**src/rtl/uart_rx_framed_pkg.sv**
```systemverilog
// rtl/uart_rx_framed_pkg.sv - shared types and helpers for the framed UART receiver
//   uart_parity_e   : line parity mode (none / even / odd)
//   uart_rx_state_e : one-hot receiver FSM states
//   maj3()          : 2-of-3 majority used for bit-centre voting
package uart_rx_framed_pkg;

  typedef logic [7:0]  u8;
  typedef logic [15:0] u16;
  typedef logic [31:0] u32;

  typedef enum logic [1:0] {
    PAR_NONE = 2'd0,
    PAR_EVEN = 2'd1,
    PAR_ODD  = 2'd2
  } uart_parity_e;

  typedef enum logic [4:0] {
    IDLE   = 5'b00001,
    START  = 5'b00010,
    DATA   = 5'b00100,
    PARITY = 5'b01000,
    STOP   = 5'b10000
  } uart_rx_state_e;

  function automatic logic maj3(input logic a, input logic b, input logic c);
    return (a & b) | (a & c) | (b & c);
  endfunction

endpackage

```
**src/rtl/uart_rx_fifo.sv**
```systemverilog
// rtl/uart_rx_fifo.sv - single-clock FIFO with one-cycle registered read
//   clk, srst      : clock, synchronous active-high reset
//   wr_en, din     : push (accepted when not full, or when a pop happens in the same clk)
//   rd_en          : pop request, ignored while empty
//   dout, valid    : popped word and its qualifier, one clk after an accepted rd_en
//   empty, full    : occupancy flags
//   data_count     : entries held
module uart_rx_fifo #(
  parameter int WIDTH = 10,
  parameter int DEPTH = 16
) (
  input  logic                     clk,
  input  logic                     srst,
  input  logic                     wr_en,
  input  logic [WIDTH-1:0]         din,
  input  logic                     rd_en,
  output logic [WIDTH-1:0]         dout,
  output logic                     valid,
  output logic                     empty,
  output logic                     full,
  output logic [$clog2(DEPTH):0]   data_count
);

  localparam int AW = $clog2(DEPTH);

  if ((DEPTH < 2) || ((1 << AW) != DEPTH)) begin : g_depth_check
    $error("uart_rx_fifo: DEPTH must be a power of 2 and >= 2");
  end

  logic [WIDTH-1:0] mem [DEPTH];
  logic [AW-1:0]    wptr;
  logic [AW-1:0]    rptr;
  logic             do_wr;
  logic             do_rd;

  assign empty = (data_count == '0);
  assign full  = (data_count == (AW+1)'(DEPTH));
  assign do_rd = rd_en && !empty;
  // A simultaneous pop frees the slot, so a push into a full FIFO still lands.
  assign do_wr = wr_en && (!full || do_rd);

  always_ff @(posedge clk) begin
    if (do_wr) mem[wptr] <= din;
  end

  always_ff @(posedge clk) begin
    if (srst) begin
      wptr       <= '0;
      rptr       <= '0;
      data_count <= '0;
      dout       <= '0;
      valid      <= 1'b0;
    end else begin
      valid <= do_rd;
      if (do_wr) wptr <= wptr + 1'b1;
      if (do_rd) begin
        dout <= mem[rptr];
        rptr <= rptr + 1'b1;
      end
      case ({do_wr, do_rd})
        2'b10:   data_count <= data_count + 1'b1;
        2'b01:   data_count <= data_count - 1'b1;
        default: data_count <= data_count;
      endcase
    end
  end

endmodule

```
**src/rtl/uart_rx_framed.sv**
```systemverilog
// rtl/uart_rx_framed.sv - parametrised UART receiver with status-tagged FIFO
//   clk, srst          : clock, synchronous active-high reset
//   rx                 : asynchronous serial line, idle high
//   rd_en              : FIFO pop request
//   dout, dout_perr,
//   dout_ferr, valid   : popped frame, its parity/framing flags, qualifier
//   empty, full,
//   data_count         : FIFO occupancy
//   overrun            : sticky, a frame was dropped on a full FIFO
//   break_det          : one-clk pulse when a break frame is stored
//   clr_status         : clears overrun
module uart_rx_framed #(
  parameter int CLK_IN    = 100_000_000,
  parameter int BAUD      = 115_200,
  parameter int DATA_BITS = 8,
  parameter int PARITY    = 0,
  parameter int STOP_BITS = 1,
  parameter int DEPTH     = 16
) (
  input  logic                   clk,
  input  logic                   srst,
  input  logic                   rx,
  input  logic                   rd_en,
  output logic [DATA_BITS-1:0]   dout,
  output logic                   dout_perr,
  output logic                   dout_ferr,
  output logic                   valid,
  output logic                   empty,
  output logic                   full,
  output logic [$clog2(DEPTH):0] data_count,
  output logic                   overrun,
  output logic                   break_det,
  input  logic                   clr_status
);

  import uart_rx_framed_pkg::*;

  localparam int CPB = CLK_IN / BAUD;
  localparam int TW  = $clog2(CPB);
  localparam int CTR = CPB / 2;
  localparam logic [TW-1:0] T_LAST  = TW'(CPB - 1);
  localparam logic [TW-1:0] T_LO    = TW'(CTR - 1);
  localparam logic [TW-1:0] T_MID   = TW'(CTR);
  localparam logic [TW-1:0] T_HI    = TW'(CTR + 1);
  localparam logic [3:0]    DB_LAST = 4'(DATA_BITS - 1);
  localparam logic [3:0]    SB_LAST = 4'(STOP_BITS - 1);
  localparam logic          ODD_PAR = (PARITY == int'(PAR_ODD));

  if (CPB < 8) begin : g_cpb_check
    $error("uart_rx_framed: CLK_IN/BAUD must be >= 8");
  end
  if ((DATA_BITS < 5) || (DATA_BITS > 9) || (STOP_BITS < 1) || (STOP_BITS > 2) ||
      (PARITY < 0) || (PARITY > 2)) begin : g_frame_check
    $error("uart_rx_framed: unsupported frame format");
  end

  uart_rx_state_e        state, state_nxt;
  logic                  rx_meta, rx_s, rx_s_d;
  logic                  start_edge;
  logic [TW-1:0]         timer;
  logic [3:0]            bit_cnt;
  logic                  s_lo, s_mid;
  logic                  decide, bit_val;
  logic [DATA_BITS-1:0]  shreg;
  logic                  perr, ferr, pbit_zero, stop_zero;
  logic                  frame_start, shift_en, par_en, stop_en, frame_done;
  logic                  wr_en, brk;
  logic [DATA_BITS+1:0]  wr_data;
  logic [DATA_BITS+1:0]  fifo_dout;

  // Preset to idle-high so reset release never looks like a start edge.
  always_ff @(posedge clk) begin
    if (srst) begin
      rx_meta <= 1'b1;
      rx_s    <= 1'b1;
      rx_s_d  <= 1'b1;
    end else begin
      rx_meta <= rx;
      rx_s    <= rx_meta;
      rx_s_d  <= rx_s;
    end
  end

  // Only a falling edge starts a frame, so a line stuck low after a break stays quiet.
  assign start_edge = rx_s_d & ~rx_s;
  assign decide     = (timer == T_HI);
  assign bit_val    = maj3(s_lo, s_mid, rx_s);

  always_ff @(posedge clk) begin
    if (srst) state <= IDLE;
    else      state <= state_nxt;
  end

  always_comb begin
    state_nxt = state;
    case (state)
      IDLE:  if (start_edge) state_nxt = START;
      START: if (decide) state_nxt = bit_val ? IDLE : DATA;
      DATA:  if (decide && (bit_cnt == DB_LAST))
               state_nxt = (PARITY != 0) ? uart_rx_framed_pkg::PARITY : STOP;
      uart_rx_framed_pkg::PARITY: if (decide) state_nxt = STOP;
      STOP:  if (decide && (bit_cnt == SB_LAST)) state_nxt = IDLE;
      default: state_nxt = IDLE;
    endcase
  end

  always_comb begin
    frame_start = 1'b0;
    shift_en    = 1'b0;
    par_en      = 1'b0;
    stop_en     = 1'b0;
    frame_done  = 1'b0;
    case (state)
      IDLE:  frame_start = start_edge;
      DATA:  shift_en    = decide;
      uart_rx_framed_pkg::PARITY: par_en = decide;
      STOP: begin
        stop_en    = decide;
        frame_done = decide && (bit_cnt == SB_LAST);
      end
      default: ;
    endcase
  end

  // The bit timer free-runs from the start edge, so every decision lands one
  // full bit period after the previous one regardless of state changes.
  always_ff @(posedge clk) begin
    if (srst) begin
      timer     <= '0;
      bit_cnt   <= '0;
      s_lo      <= 1'b1;
      s_mid     <= 1'b1;
      shreg     <= '0;
      perr      <= 1'b0;
      ferr      <= 1'b0;
      pbit_zero <= 1'b1;
      stop_zero <= 1'b1;
      wr_en     <= 1'b0;
      wr_data   <= '0;
      brk       <= 1'b0;
    end else begin
      wr_en <= frame_done;
      brk   <= frame_done && (shreg == '0) && pbit_zero && stop_zero && !bit_val;
      if (frame_done) wr_data <= {ferr | ~bit_val, perr, shreg};

      if (state == IDLE)       timer <= '0;
      else if (timer == T_LAST) timer <= '0;
      else                      timer <= timer + 1'b1;

      if (timer == T_LO)  s_lo  <= rx_s;
      if (timer == T_MID) s_mid <= rx_s;

      if (frame_start) begin
        bit_cnt   <= '0;
        perr      <= 1'b0;
        ferr      <= 1'b0;
        pbit_zero <= 1'b1;
        stop_zero <= 1'b1;
      end else if (decide) begin
        bit_cnt <= (state_nxt != state) ? 4'd0 : bit_cnt + 4'd1;
      end

      if (shift_en) shreg <= {bit_val, shreg[DATA_BITS-1:1]};
      if (par_en) begin
        perr      <= ((^shreg) ^ bit_val) != ODD_PAR;
        pbit_zero <= ~bit_val;
      end
      if (stop_en) begin
        if (!bit_val) ferr      <= 1'b1;
        else          stop_zero <= 1'b0;
      end
    end
  end

  // A new overrun wins over a same-cycle clear.
  always_ff @(posedge clk) begin
    if (srst)                             overrun <= 1'b0;
    else if (wr_en && full && !rd_en)     overrun <= 1'b1;
    else if (clr_status)                  overrun <= 1'b0;
  end

  assign break_det = brk;

  uart_rx_fifo #(
    .WIDTH (DATA_BITS + 2),
    .DEPTH (DEPTH)
  ) u_fifo (
    .clk        (clk),
    .srst       (srst),
    .wr_en      (wr_en),
    .din        (wr_data),
    .rd_en      (rd_en),
    .dout       (fifo_dout),
    .valid      (valid),
    .empty      (empty),
    .full       (full),
    .data_count (data_count)
  );

  assign dout      = fifo_dout[DATA_BITS-1:0];
  assign dout_perr = fifo_dout[DATA_BITS];
  assign dout_ferr = fifo_dout[DATA_BITS+1];

endmodule

```
**config.mk**
```make
export PLATFORM = ihp-sg13g2
export DESIGN_NAME = uart_rx_framed
export DESIGN_NICKNAME = d
export VERILOG_FILES = /design/src/rtl/uart_rx_framed_pkg.sv /design/src/rtl/uart_rx_fifo.sv /design/src/rtl/uart_rx_framed.sv
export SDC_FILE = /design/constraint.sdc
export NUM_CORES = 1
export LEC_CHECK = 0
export BUFFER_PORTS_ARGS = -buffer_cell sg13g2_buf_2
export CAP_MARGIN = 20
export CORE_ASPECT_RATIO = 1.75
export CORE_MARGIN = 25
export CORE_UTILIZATION = 45
export CTS_BUF_LIST = sg13g2_buf_2
export DETAILED_ROUTE_END_ITERATION = 10
export SLEW_MARGIN = 25
export SYNTH_ARGS = -nofsm -noshare
export SYNTH_HDL_FRONTEND = slang
export SYNTH_SLANG_ARGS = --single-unit
```
**constraint.sdc**
```tcl
create_clock -name clk -period 1.56 [get_ports clk]
set_clock_uncertainty 0.05 [all_clocks]
set_input_delay 0 -clock clk [delete_from_list [all_inputs] [get_ports clk]]
set_output_delay 0 -clock clk [all_outputs]
set_load 0.005 [all_outputs]
```
Word level (Yosys, flattened, before mapping)

Memory sizes are Yosys's and may differ from the RTL's. A register that Yosys moved wholly into a read port is not among the register bits.
Cells that the tools add are included.

RAM bits: 160
Memories: 1
Output and inout bits: 20
Register bits after elaboration: 63

Multiplexer cells: 28
Eq/ne operators: 14
Add/subtract/negate cells: 6
Reduce and logical (&&, ||, !) cells: 24
Bitwise logic cells: 10

Memory list:

| name       | depth | bits a word | read ports | clocked after Yosys merged registers in | write ports | line               | source |
|---|---|---|---|---|---|---|---|
| u_fifo.mem | 16    | 10          | 1          | 1                                       | 1           | uart_rx_fifo.sv:30 | `logic [WIDTH-1:0] mem [DEPTH];` |

Operators by type and width:

| kind                                                 | number |
|---|---|
| equality test 10 x 9 -> 1 bit, second input constant | 3 |
| 2-to-1 mux 5 bit                                     | 5 |
| case mux 5 bit (5 select lines)                      | 1 |
| 2-to-1 mux 1 bit                                     | 19 |
| adder 4 x 1 -> 4 bit, second input constant          | 3 |
| adder 10 x 1 -> 10 bit, second input constant        | 1 |
| equality test 10 bit, second input constant          | 1 |
| equality test 5 bit, second input constant           | 2 |
| logical AND 1 bit                                    | 10 |
| case mux 5 bit (2 select lines)                      | 1 |
| logical NOT 8 bit                                    | 1 |
| XOR reduction 8 bit                                  | 1 |
| nonzero test 2 bit                                   | 3 |
| adder 5 x 1 -> 5 bit, second input constant          | 1 |
| equality test 5 x 1 -> 1 bit, second input constant  | 1 |
| equality test 5 x 2 -> 1 bit, second input constant  | 1 |
| equality test 5 x 3 -> 1 bit, second input constant  | 1 |
| equality test 5 x 4 -> 1 bit, second input constant  | 1 |
| logical NOT 5 bit                                    | 1 |
| != test 5 bit                                        | 1 |
| subtractor 5 x 1 -> 5 bit, second input constant     | 1 |
| AND 1 bit                                            | 4 |
| equality test 4 x 3 -> 1 bit, second input constant  | 1 |
| logical NOT 1 bit                                    | 4 |
| other kinds (11)                                     | 14 |

Longest topological paths before layout

Gate-level depths: netlist of run 1.

Word-level depth: 8
Gate-level depth with buffers: 10

By module

A second synthesis of run 1 with hierarchy kept.

Cells, all modules: 864
Area, all modules: 20212.2 µm²

By module, submodules not included:

| module         | area an instance (µm²) | sequential area each (µm²) | cells an instance | instances |
|---|---|---|---|---|
| uart_rx_fifo   | 15625.5                | 9013.9                     | 585               | 1 |
| uart_rx_framed | 4586.6                 | 2400.5                     | 279               | 1 |

Worst setup path before layout of run 1

Ideal clock, no wire load.

Path kind: reg2reg
Start point: reg u_fifo.data_count[0]
End point: mem u_fifo.mem[12][0]
Required time: 1.391 ns
Cell stages (with the launch flop): 11
Data arrival time: 1.153 ns
Library setup time: 0.119 ns
Slack: 0.237 ns
Path buffers: 3
Clock period less this slack: 1.323 ns
Path through: dfrbpq_1 -> buf_16 -> nor4_2 -> nand2_2 -> o21ai_1 -> buf_4 -> inv_4 -> nand3_1 -> nor2_2 -> buf_8 -> mux2_1

Longest elaborated chain between the ends: 7
Elaborated cells between the ends (all ways): 9

Ends and longest elaborated chain:

| what                                     | line               | source |
|---|---|---|
| from (decl)                              | uart_rx_fifo.sv:21 | `output logic [$clog2(DEPTH):0] data_count` |
| from (signal assigned)                   | uart_rx_fifo.sv:61 | `2'b10: data_count <= data_count + 1'b1;` |
| from (signal assigned)                   | uart_rx_fifo.sv:62 | `2'b01: data_count <= data_count - 1'b1;` |
| from (signal assigned)                   | uart_rx_fifo.sv:63 | `default: data_count <= data_count;` |
| logical NOT 5 bit                        | uart_rx_fifo.sv:36 | `assign empty = (data_count == '0);` |
| logical NOT 1 bit                        | uart_rx_fifo.sv:38 | `assign do_rd = rd_en && !empty;` |
| logical AND 1 bit                        | uart_rx_fifo.sv:38 |  |
| logical OR 1 bit *                       | uart_rx_fifo.sv:40 | `assign do_wr = wr_en && (!full \|\| do_rd);` |
| logical AND 1 bit *                      | uart_rx_fifo.sv:40 |  |
| 2-to-1 mux 1 bit *                       | uart_rx_fifo.sv:43 | `if (do_wr) mem[wptr] <= din;` |
| 2-to-1 mux 1 bit (not written as such) * | uart_rx_fifo.sv:43 |  |
| to (decl)                                | uart_rx_fifo.sv:30 |  |

Every way passes the cells marked *; elsewhere a longest branch is shown, timed or not.

Worst setup path after layout of run 1

Start point: reg state[0]
End point: reg bit_cnt[0]

Longest elaborated chain between the ends: 4
Elaborated cells between the ends (all ways): 15

Ends and longest elaborated chain:

| what                                        | line                  | source |
|---|---|---|
| from (decl)                                 | uart_rx_framed.sv:57  | `uart_rx_state_e state, state_nxt;` |
| from (signal assigned)                      | uart_rx_framed.sv:91  | `else state <= state_nxt;` |
| equality test 5 bit (tied with other cells) | uart_rx_framed.sv:96  | `case (state)` |
| case mux 5 bit (5 select lines)             | uart_rx_framed.sv:96  |  |
| != test 5 bit                               | uart_rx_framed.sv:160 | `bit_cnt <= (state_nxt != state) ? 4'd0 : bit_cnt + 4'd1;` |
| 2-to-1 mux 4 bit                            | uart_rx_framed.sv:160 |  |
| to (signal assigned)                        | uart_rx_framed.sv:160 |  |
| to (decl)                                   | uart_rx_framed.sv:61  | `logic [3:0] bit_cnt;` |

Several ways; a longest one is shown, not always the timed one.
A chain may end at the register's enable or synchronous reset.

==> results.toml, run 1 <==
[run_status]
outcome = "complete, no violations"

[sta]
drv_fanout = 0
setup_tns_ns = 0
fmax_ghz = 0.672
relSlewSlack_pct = 85.8
setup_violations = 0
post-route-period-util_pct = 95.4
final-max-slew-violation-count = 0
timing.final.crit_period_ns = 1.49
hold_viol = 0
max_slew.worst_pin.slew_ns = 0.356
holdWs_ns = 0.110

[clocking]
cts_buffers = 57
path_clk_slew_ns = 0.07
clockBufferDepth = 3
h-tree-depth = 3
cts_sinks = 233
clk_latency_ns = 0.44
cts_root_buf = "buf_2"
cts_tree = "done"

[die]
dieHeight_um = 331
initial_utilization_pct = 45.9
io_pins = 25
core_area_um2 = 44100
nWellTaps = 0
rows = 73
dieArea_um2 = 69500
die_x_um = 210

[global_route]
grt_use_total_pct = 6.55
grt_remaining_overflow = 0
antenna_found_initial = 0
grt_max_degree = 9
grt_pass1_wl_mm = 52.4
grt_pass1_vias = 7332

[detailed_routing]
viasPerCell = 5.66
drt-metal2-wl_mm = 20.2
wirelength_mm = 33.6
wl_metal3_mm = 12.8
wl_per_cell_um = 27.7
drc = 0
vias = 6866
drtAntennaViolNets = 0
firstDrtPassIters = 4
dr_wl_metal4_um = 612
drtIter0Drc = 331

[run]
max_cap_viol_count = 0

[power]
leakagePower_nw = 1420
power_mw = 12.1
pwr_density_cell_nw_per_um2 = 526
peakVddDrop_uv = 6670

[placement]
dpl_cell_area_um2 = 22300
hpwl_mm = 25.4
place_congestion = 0.479
io_buffers = 24

[logic_synthesis]
synth_warnings = 1
synth.most_common_cell = "dfrbpq_1"
yosysSeqAreaShare_pct = 56.4
ys_top_cells_by_area = "dfrbpq_1, mux2_1, mux4_1"
synth_top_area_share_pct = 56.4
syn_area_um2 = 20200
synth-main-ff-cell = "dfrbpq_1"
ys_ff_latch = 233
netlist_top_cells_count = "dfrbpq_1, mux2_1, nand2_1"
ys_types = 38
syn_area_per_cell_um2 = 23.9
synth_top_area_cell = "dfrbpq_1"
synth_cells = 847

[critical_path]
critPathRequiredTime_ns = 1.82
worstSetupEndpointType = "flip-flop"
cp_max_fo = 6
startpoint = "state[0]"
setup.worst_path.class = "reg -> reg"
crit_path_start_kind = "flip-flop"
cp.arrival_ns = 1.74
r2r-start = "state[0]"

[finish]
final_area_um2 = 23000
syn2layout_area_growth_pct = 13.8
nets = 1206
diodes = 0
layout-drive-gt1-share_pct = 11.9

[hold_path]
hp-start = "srst"
hp-class = "in -> reg"
[cells by family after synthesis]
kind of cell	Yosys count	synth area share [%]
AND/OR/NAND/NOR	215	9.43
XOR/XNOR	31	2.22
flip-flops	233	56.4
other	1	0.0359
AO/OA/AOI/OAI	62	2.95
multiplexers	213	24.0
buffers and inverters	92	4.94
[power by group]
part / switching [mW] / total, mW / internal, mW
combinational: 0.667 / 1.79 / 1.12
sequential: 0.0502 / 8.19 / 8.14
clock: 1.38 / 2.14 / 0.752
total: 2.10 / 12.1 / 10.0
[path summary, 6_finish.rpt]
path                                  endpoint  depth (start not counted)  slack [ns]
worst min-delay path                    rx_s_d                          3        0.11
worst max-delay path                bit_cnt[0]                          7        0.07
worst min register to register  u_fifo.dout[0]                          2        0.25
worst max register to register      bit_cnt[0]                          7        0.07
[worst max-delay path, cell delays in order (launching register included)]
cell	delay (ns)
dfrbpq_1	0.24
nor3_2	0.14
and3_1	0.17
o21ai_1	0.11
a221oi_1	0.26
and3_2	0.22
nand3b_1	0.10
a21oi_1	0.08
[metal layers]
metal / share of wire, % / global-route usage (%)
Metal5: 0.018 / 0
Metal3: 38 / 8.91
Metal2: 60 / 18.3
Metal4: 1.8 / 0.108
[timing repair]
item                                    in CTS  in global routing
setup buffers                                0                  4
gates resized for setup                      0                  6
hold endpoints to repair                    39                  0
hold buffers                                 6                  0
endpoints found under the setup margin       0                 62
[flip-flops by register name (all words and copies together) (netlist names), 4 cells and up]
register and cells:
bit_cnt 4, shreg 8, state 5, timer 10, u_fifo.data_count 5, u_fifo.dout 10, u_fifo.mem 160, u_fifo.rptr 4
u_fifo.wptr 4, wr_data 10
[through the flow]
stage | worst slack, ns | instances | utilization [%]
2_1_floorplan | 0.237 | 1079 | -
6_report | 0.0715 | 1214 | 52.2
5_1_grt | -0.00781 | 1214 | 52.2
3_5_place_dp | 0.0731 | 1132 | 50.5
4_1_cts | 0.0277 | 1210 | 52.1
3_3_place_gp | 0.0879 | 1132 | 50.5
[layout by cell type (no fill, tap or decap), drive strengths merged, types with 3 or more instances in the layout]
cell type | netlist | routed
nor2 | 48 | 48
nor4 | 6 | 6
nand2b | 10 | 10
inv | 14 | 29
a221oi | 3 | 3
or2 | 13 | 13
and2 | 7 | 7
nand2 | 75 | 75
o21ai | 13 | 13
mux2 | 163 | 163
nand3 | 14 | 14
a22oi | 4 | 4
mux4 | 50 | 50
nand4 | 10 | 10
nand3b | 6 | 6
nor3 | 11 | 11
dlygate4sd3 | 0 | 6
a21oi | 39 | 39
xor2 | 11 | 11
a21o | 3 | 3
xnor2 | 20 | 20
dfrbpq | 233 | 233
and3 | 3 | 3
buf | 78 | 192
tiehi | 1 | 233
nor2b | 9 | 9
[cell type report]
| class | count | area, um2 |
|---|---|---|
| clock buffer | 57 | 517 |
| clock inverter | 15 | 88.9 |
| fill | 2389 | 21100 |
| inverter | 14 | 81.6 |
| multi-input combinational | 521 | 7840 |
| sequential | 233 | 11400 |
| tie | 233 | 1690 |
| timing repair buffer | 141 | 1400 |
(Power assumes the default switching activity.)
==> run 2: changes to the inputs <==
--- a/config.mk
+++ b/config.mk
@@ -5,6 +5,7 @@
 export SDC_FILE = /design/constraint.sdc
 export NUM_CORES = 1
 export LEC_CHECK = 0
+export ABC_AREA = 1
 export BUFFER_PORTS_ARGS = -buffer_cell sg13g2_buf_2
 export CAP_MARGIN = 20
 export CORE_ASPECT_RATIO = 1.75
==> run 2 against run 1 <==
  * Synthesized cell count rose by 47%
  * Core utilization rose by 1.1 points
  * Clock-buffer cell count is 8 higher
  * Critical path type unchanged
  * Sequential cell count unchanged
  * Wire length rose by 16%
  * Global-route usage rose by 0.88 points
  * Final cell count up 36%
  * Maximum frequency rose by 2.0%
  * Design area up 1.8%
  * Synthesized area about the same
  * Critical endpoint is now u_fifo.mem[0][0]
==> results.toml, run 2 <==
[finish]
diodes = 0
ff_latch_area_um2 = 11400
fillers = 2532
layout_commonest_cell = "tiehi"
nets = 1637
multi_input_area_um2 = 7570
regMostFlops = "u_fifo.mem"
layout-drive-gt1-share_pct = 12.3
syn2layout_area_growth_pct = 16.0
layout_common_cells = "tiehi, dfrbpq_1, nand2_1"
largest_reg_flops = 160

[power]
pwr_density_cell_nw_per_um2 = 534
peakVddDrop_uv = 7820
leakagePower_nw = 1370

[detailed_routing]
viasPerCell = 5.60
vias = 9283
wirelength_mm = 38.9
drc = 0
drtIter0Drc = 491
firstDrtPassIters = 4
wl_per_cell_um = 23.5
drtAntennaViolNets = 0

[sta]
drv_fanout = 0
final-max-slew-violation-count = 0
setup_tns_ns = 0
holdWs_ns = 0.233
hold_viol = 0
relSlewSlack_pct = 87.9
max_slew.worst_pin.slew_ns = 0.304
fmax_ghz = 0.686
timing.final.crit_period_ns = 1.46
post-route-period-util_pct = 93.5
setup_violations = 0

[die]
nWellTaps = 0
die_x_um = 210
core_area_um2 = 44000
dieHeight_um = 330
initial_utilization_pct = 46.0
dieArea_um2 = 69500
io_pins = 25
rows = 73

[global_route]
gr-usage-metal3_pct = 9.98
grt_use_total_pct = 7.43
antenna_found_initial = 1
metal2_usage_pct = 20.8
grt_remaining_overflow = 0
grt_use_metal4_pct = 0.158
grt_max_degree = 9
busiest_layer = "Metal2"
grt_pass1_vias = 9021
grt_pass1_wl_mm = 60.7

[critical_path]
crit_path_start_kind = "flip-flop"
setup.worst_path.class = "reg -> reg"
reg2reg_depth = 12
cp_max_fo = 6
critPathRequiredTime_ns = 1.84
r2r_setup_slack_ns = 0.10
rr_endpoint = "u_fifo.mem[0][0]"
r2r-start = "u_fifo.data_count[1]"
worstSetupEndpointType = "flip-flop"
cp.arrival_ns = 1.74

[clocking]
cts_tree = "done"
path_clk_slew_ns = 0.06
cts_buffers = 58
clk_latency_ns = 0.47
h-tree-depth = 3
cts_root_buf = "buf_2"
cts_sinks = 233
clockBufferDepth = 3

[hold_path]
hp-class = "reg -> reg"
hold_path_depth = 1
hold_end = "rx_s"
hp-start = "rx_meta"

[placement]
io_buffers = 24
hpwl_mm = 30.1
place_congestion = 0.463

[logic_synthesis]
ys_ff_latch = 233
synth_warnings = 1
ys_top_cells_by_area = "dfrbpq_1, o21ai_1, nand2_1"
synth_top_area_cell = "dfrbpq_1"
netlist_top_cells_count = "dfrbpq_1, nand2_1, o21ai_1"
syn_area_um2 = 20200
synth_cells = 1242
ys_types = 32
yosysSeqAreaShare_pct = 56.4
synth-main-ff-cell = "dfrbpq_1"
synth.most_common_cell = "dfrbpq_1"
syn_area_per_cell_um2 = 16.3
synth_top_area_share_pct = 56.4

[run]
max_cap_viol_count = 0

[run_status]
outcome = "complete, no violations"
[run 2: cell types whose count changed after synthesis, moves of 12 or more]
cell,before,now
a21oi_1,39,91
nor3_1,6,19
or2_1,13,0
mux2_1,163,0
buf_4,13,25
nand2b_1,10,70
inv_1,13,55
nand3_1,14,85
o21ai_1,13,203
nand2_1,72,224
mux4_1,50,0
nor2_1,40,75
[run 2: routing by layer]
| layer | share of wire (%) | vias up | wire, um |
|---|---|---|---|
| Metal1 | - | 4890 | - |
| Metal2 | 60 | 4207 | 23200 |
| Metal3 | 37 | 186 | 14400 |
| Metal4 | 3.4 | 0 | 1340 |
| Metal5 | 0 | - | 0 |
[run 2: report_power, final]
group	switching, mW	total, mW	internal, mW
sequential	0.0858	8.31	8.22
clock	1.44	2.30	0.855
combinational	1.20	1.91	0.707
[run 2: final cells by class]
| class | instances | share of cell area [%] |
|---|---|---|
| tie cells | 233 | 7.21 |
| repair buffers | 184 | 7.32 |
| inverters | 61 | 1.52 |
| clock inverters | 20 | 0.495 |
| clock buffers | 65 | 2.51 |
| multi-input cells | 861 | 32.3 |
| flip-flops and latches | 233 | 48.7 |
[run 2: critical path, cell delays in order (launching register included)]
cell      delay [ns]
dfrbpq_2        0.22
inv_1           0.06
nand3b_1        0.07
nor3_2          0.05
nand2b_2        0.04
nand2_2         0.14
nor3_2          0.21
buf_1           0.12
nand2_2         0.06
buf_1           0.10
buf_2           0.11
nand2_1         0.05
o21ai_1         0.05
[run 2: cell families after synthesis]
group | after synthesis | share of synthesized area [%]
AOI/OAI and AO/OA | 319 | 14.7
buffers and inverters | 147 | 6.24
xor gates and xnor gates | 10 | 0.718
other | 1 | 0.0359
DFF | 233 | 56.4
and+or+nand+nor | 532 | 21.9
[run 2: worst max path at each step]
stage	startpoint	end	slack (ns)	depth (start not counted)
6_report	u_fifo.data_count[1]	u_fifo.mem[0][0]	0.10	12
5_1_grt	u_fifo.data_count[2]	u_fifo.mem[0][6]	-0.02	11
3_3_place_gp	timer[8]	bit_cnt[3]	0.06	13
4_1_cts	timer[8]	bit_cnt[3]	0.02	13
2_1_floorplan	timer[8]	bit_cnt[0]	0.37	13
3_5_place_dp	timer[8]	bit_cnt[3]	0.009	13
[run 2: repair_timing]
| action | in CTS | in global routing |
|---|---|---|
| pin swaps | 0 | 3 |
| gates resized for setup | 1 | 16 |
| setup buffers | 0 | 13 |
| hold buffers | 5 | 2 |
| endpoints found under the hold margin | 36 | 2 |
| setup endpoints to repair | 3 | 112 |
[run 2: per-stage QoR]
stage / total power, mW / util [%] / worst slack [ns] / area, um2 / std cells
2_1_floorplan: 9.72 / - / 0.369 / 21900 / 1474
3_3_place_gp: 10.3 / 51.1 / 0.0561 / 22500 / 1552
3_5_place_dp: 10.3 / 51.1 / 0.00901 / 22500 / 1552
4_1_cts: 12.5 / 52.9 / 0.0154 / 23300 / 1642
5_1_grt: 13.1 / 53.3 / -0.0210 / 23500 / 1657
6_report: 12.5 / 53.3 / 0.101 / 23500 / 1657
==> run 3: changes to the inputs <==
--- a/config.mk
+++ b/config.mk
@@ -17,3 +17,4 @@
 export SYNTH_ARGS = -nofsm -noshare
 export SYNTH_HDL_FRONTEND = slang
 export SYNTH_SLANG_ARGS = --single-unit
+export TNS_END_PERCENT = 50
==> constraint.sdc (replaced) <==
create_clock -name clk -period 1.9 [get_ports clk]
set_clock_uncertainty 0.05 [all_clocks]
set_input_delay 0 -clock clk [delete_from_list [all_inputs] [get_ports clk]]
set_output_delay 0 -clock clk [all_outputs]
set_load 0.005 [all_outputs]
==> run 3 against run 2 <==
  * Die area unchanged
  * Global-route usage about the same
  * Critical path depth down 4
  * Hold slack worse by 0.18 ns
  * Core utilization down 1.1 points
  * Sequential cell count unchanged
  * Maximum frequency down 13%
  * Final cell count down 2.1%
  * Wire length down 1.2%
  * Clock-buffer cell count unchanged
==> results.toml, run 3 (synthesis results as in run 2) <==
[clocking]
h-tree-depth = 3
clk_latency_ns = 0.45
postCtsSetupBuffers = 0
clockBufferDepth = 3
cts_tree = "done"
path_clk_slew_ns = 0.07
cts_resized = 0
cts_buffers = 58
cts_root_buf = "buf_2"
cts_sinks = 233

[power]
internal_power_mw = 8.00
pwr-share-comb_pct = 14.7
p_sw_share_pct = 22.3
pwr_density_cell_nw_per_um2 = 448
peakVddDrop_uv = 5810
leakagePower_nw = 1370
p_switching_mw = 2.29
clkPwrFrac_pct = 18.8
seqPwrFrac_pct = 66.4

[global_route]
grt_max_degree = 9
antenna_found_initial = 1
grt_use_total_pct = 7.38
grt_pass1_vias = 9061
grt_pass1_wl_mm = 60.2
grt_remaining_overflow = 0

[hold_path]
hold_path_depth = 3
hp-start = "srst"
hold_end = "wr_data[9]"
hp-class = "in -> reg"

[critical_path]
crit_path_start_kind = "flip-flop"
setup.worst_path.class = "reg -> reg"
reg2reg_depth = 8
rr_endpoint = "u_fifo.mem[11][1]"
cp_max_fo = 8
r2r-start = "u_fifo.data_count[0]"
critPathRequiredTime_ns = 2.16
worstSetupEndpointType = "flip-flop"
r2r_setup_slack_ns = 0.22
cp.arrival_ns = 1.94

[die]
die_x_um = 210
core_area_um2 = 44000
dieArea_um2 = 69500
initial_utilization_pct = 46.0
rows = 73
nWellTaps = 0
io_pins = 25
dieHeight_um = 330

[sta]
relSlewSlack_pct = 86.9
post-route-period-util_pct = 88.2
max_slew.worst_pin.slew_ns = 0.327
drv_fanout = 0
hold_viol = 0
rsz0062_at_grt = "false"
setup_violations = 0
fmax_ghz = 0.597
setup_tns_ns = 0
timing.final.crit_period_ns = 1.68
final-max-slew-violation-count = 0

[run_status]
outcome = "complete, no violations"

[finish]
layout_common_cells = "dfrbpq_1, tiehi, nand2_1"
regMostFlops = "u_fifo.mem"
diodes = 0
layout-drive-gt1-share_pct = 9.49
fillers = 2609
syn2layout_area_growth_pct = 13.5
nets = 1599
largest_reg_flops = 160
stdcell_count = 1623

[placement]
io_buffers = 24
hpwl_mm = 29.3
place_congestion = 0.461
dp.cells = 1528

[detailed_routing]
wl_per_cell_um = 23.7
drtIter0Drc = 643
viasPerCell = 5.64
drtAntennaViolNets = 0
drc = 0
wl_metal3_mm = 13.9
wirelength_mm = 38.5
drt-metal2-wl_mm = 22.9
dr_wl_metal4_mm = 1.61
firstDrtPassIters = 5
vias = 9148

[run]
max_cap_viol_count = 0
==> run 3: what timing repair did <==
item / CTS / global route
setup endpoints to repair: 0 / 0
hold buffers: 6 / 0
hold endpoints to repair: 45 / 0
==> run 3: area by class of cell <==
cell class | instances | area (um2) | area share (%)
clock buffer | 65 | 590 | 2.57
inverter | 61 | 357 | 1.56
clock inverter | 24 | 143 | 0.624
timing repair buffer | 146 | 1210 | 5.29
multi-input combinational | 861 | 7540 | 32.9
sequential | 233 | 11400 | 49.7
tie | 233 | 1690 | 7.37
==> run 3: per-layer routing <==
metal	part of all wire, %	GRT usage (%)
Metal5	0	0
Metal4	4.2	0.202
Metal3	36	9.56
Metal2	60	21.1
==> run 3: worst max-delay path by stage <==
stage          slack (ns)                 to                  from
6_report             0.22  u_fifo.mem[11][1]  u_fifo.data_count[0]
3_3_place_gp         0.32  u_fifo.mem[11][7]  u_fifo.data_count[0]
2_1_floorplan        0.71         bit_cnt[0]              timer[8]
5_1_grt              0.10  u_fifo.mem[11][1]  u_fifo.data_count[0]
3_5_place_dp         0.26  u_fifo.mem[11][1]  u_fifo.data_count[0]
4_1_cts              0.22  u_fifo.mem[11][1]  u_fifo.data_count[0]
==> run 3: worst max-delay path, stage by stage, from the launching register on <==
cell      delay, ns
dfrbpq_1       0.29
nand3b_1       0.14
nor3_2         0.05
nand2b_2       0.07
nand2_2        0.13
nor3_2         0.19
nand2_1        0.32
buf_1          0.21
o21ai_1        0.12
==> run 3: per-stage QoR <==
step                hold WS, ns  setup WS, ns  cell area [um2]  power, mW  utilization, %
finish                   0.0483         0.224            23000       10.3            52.2
global route            0.00504         0.101            23000       10.7            52.2
CTS                      0.0318         0.223            23000       10.3            52.2
detailed placement        0.119         0.257            22100       8.46            50.3
global placement          0.113         0.315            22100       8.45            50.3
floorplan                0.0468         0.709            21900       7.98               -
==> run 3: power groups by stage <==
stage | Sequential [mW] | Combinational [mW] | Clock (mW)
after floorplan | 6.92 | 1.06 | 0
after global placement | 6.96 | 1.49 | 0
after CTS | 6.83 | 1.52 | 1.95
after global routing | 6.83 | 1.71 | 2.18
after detailed placement | 6.96 | 1.51 | 0
final | 6.83 | 1.52 | 1.94
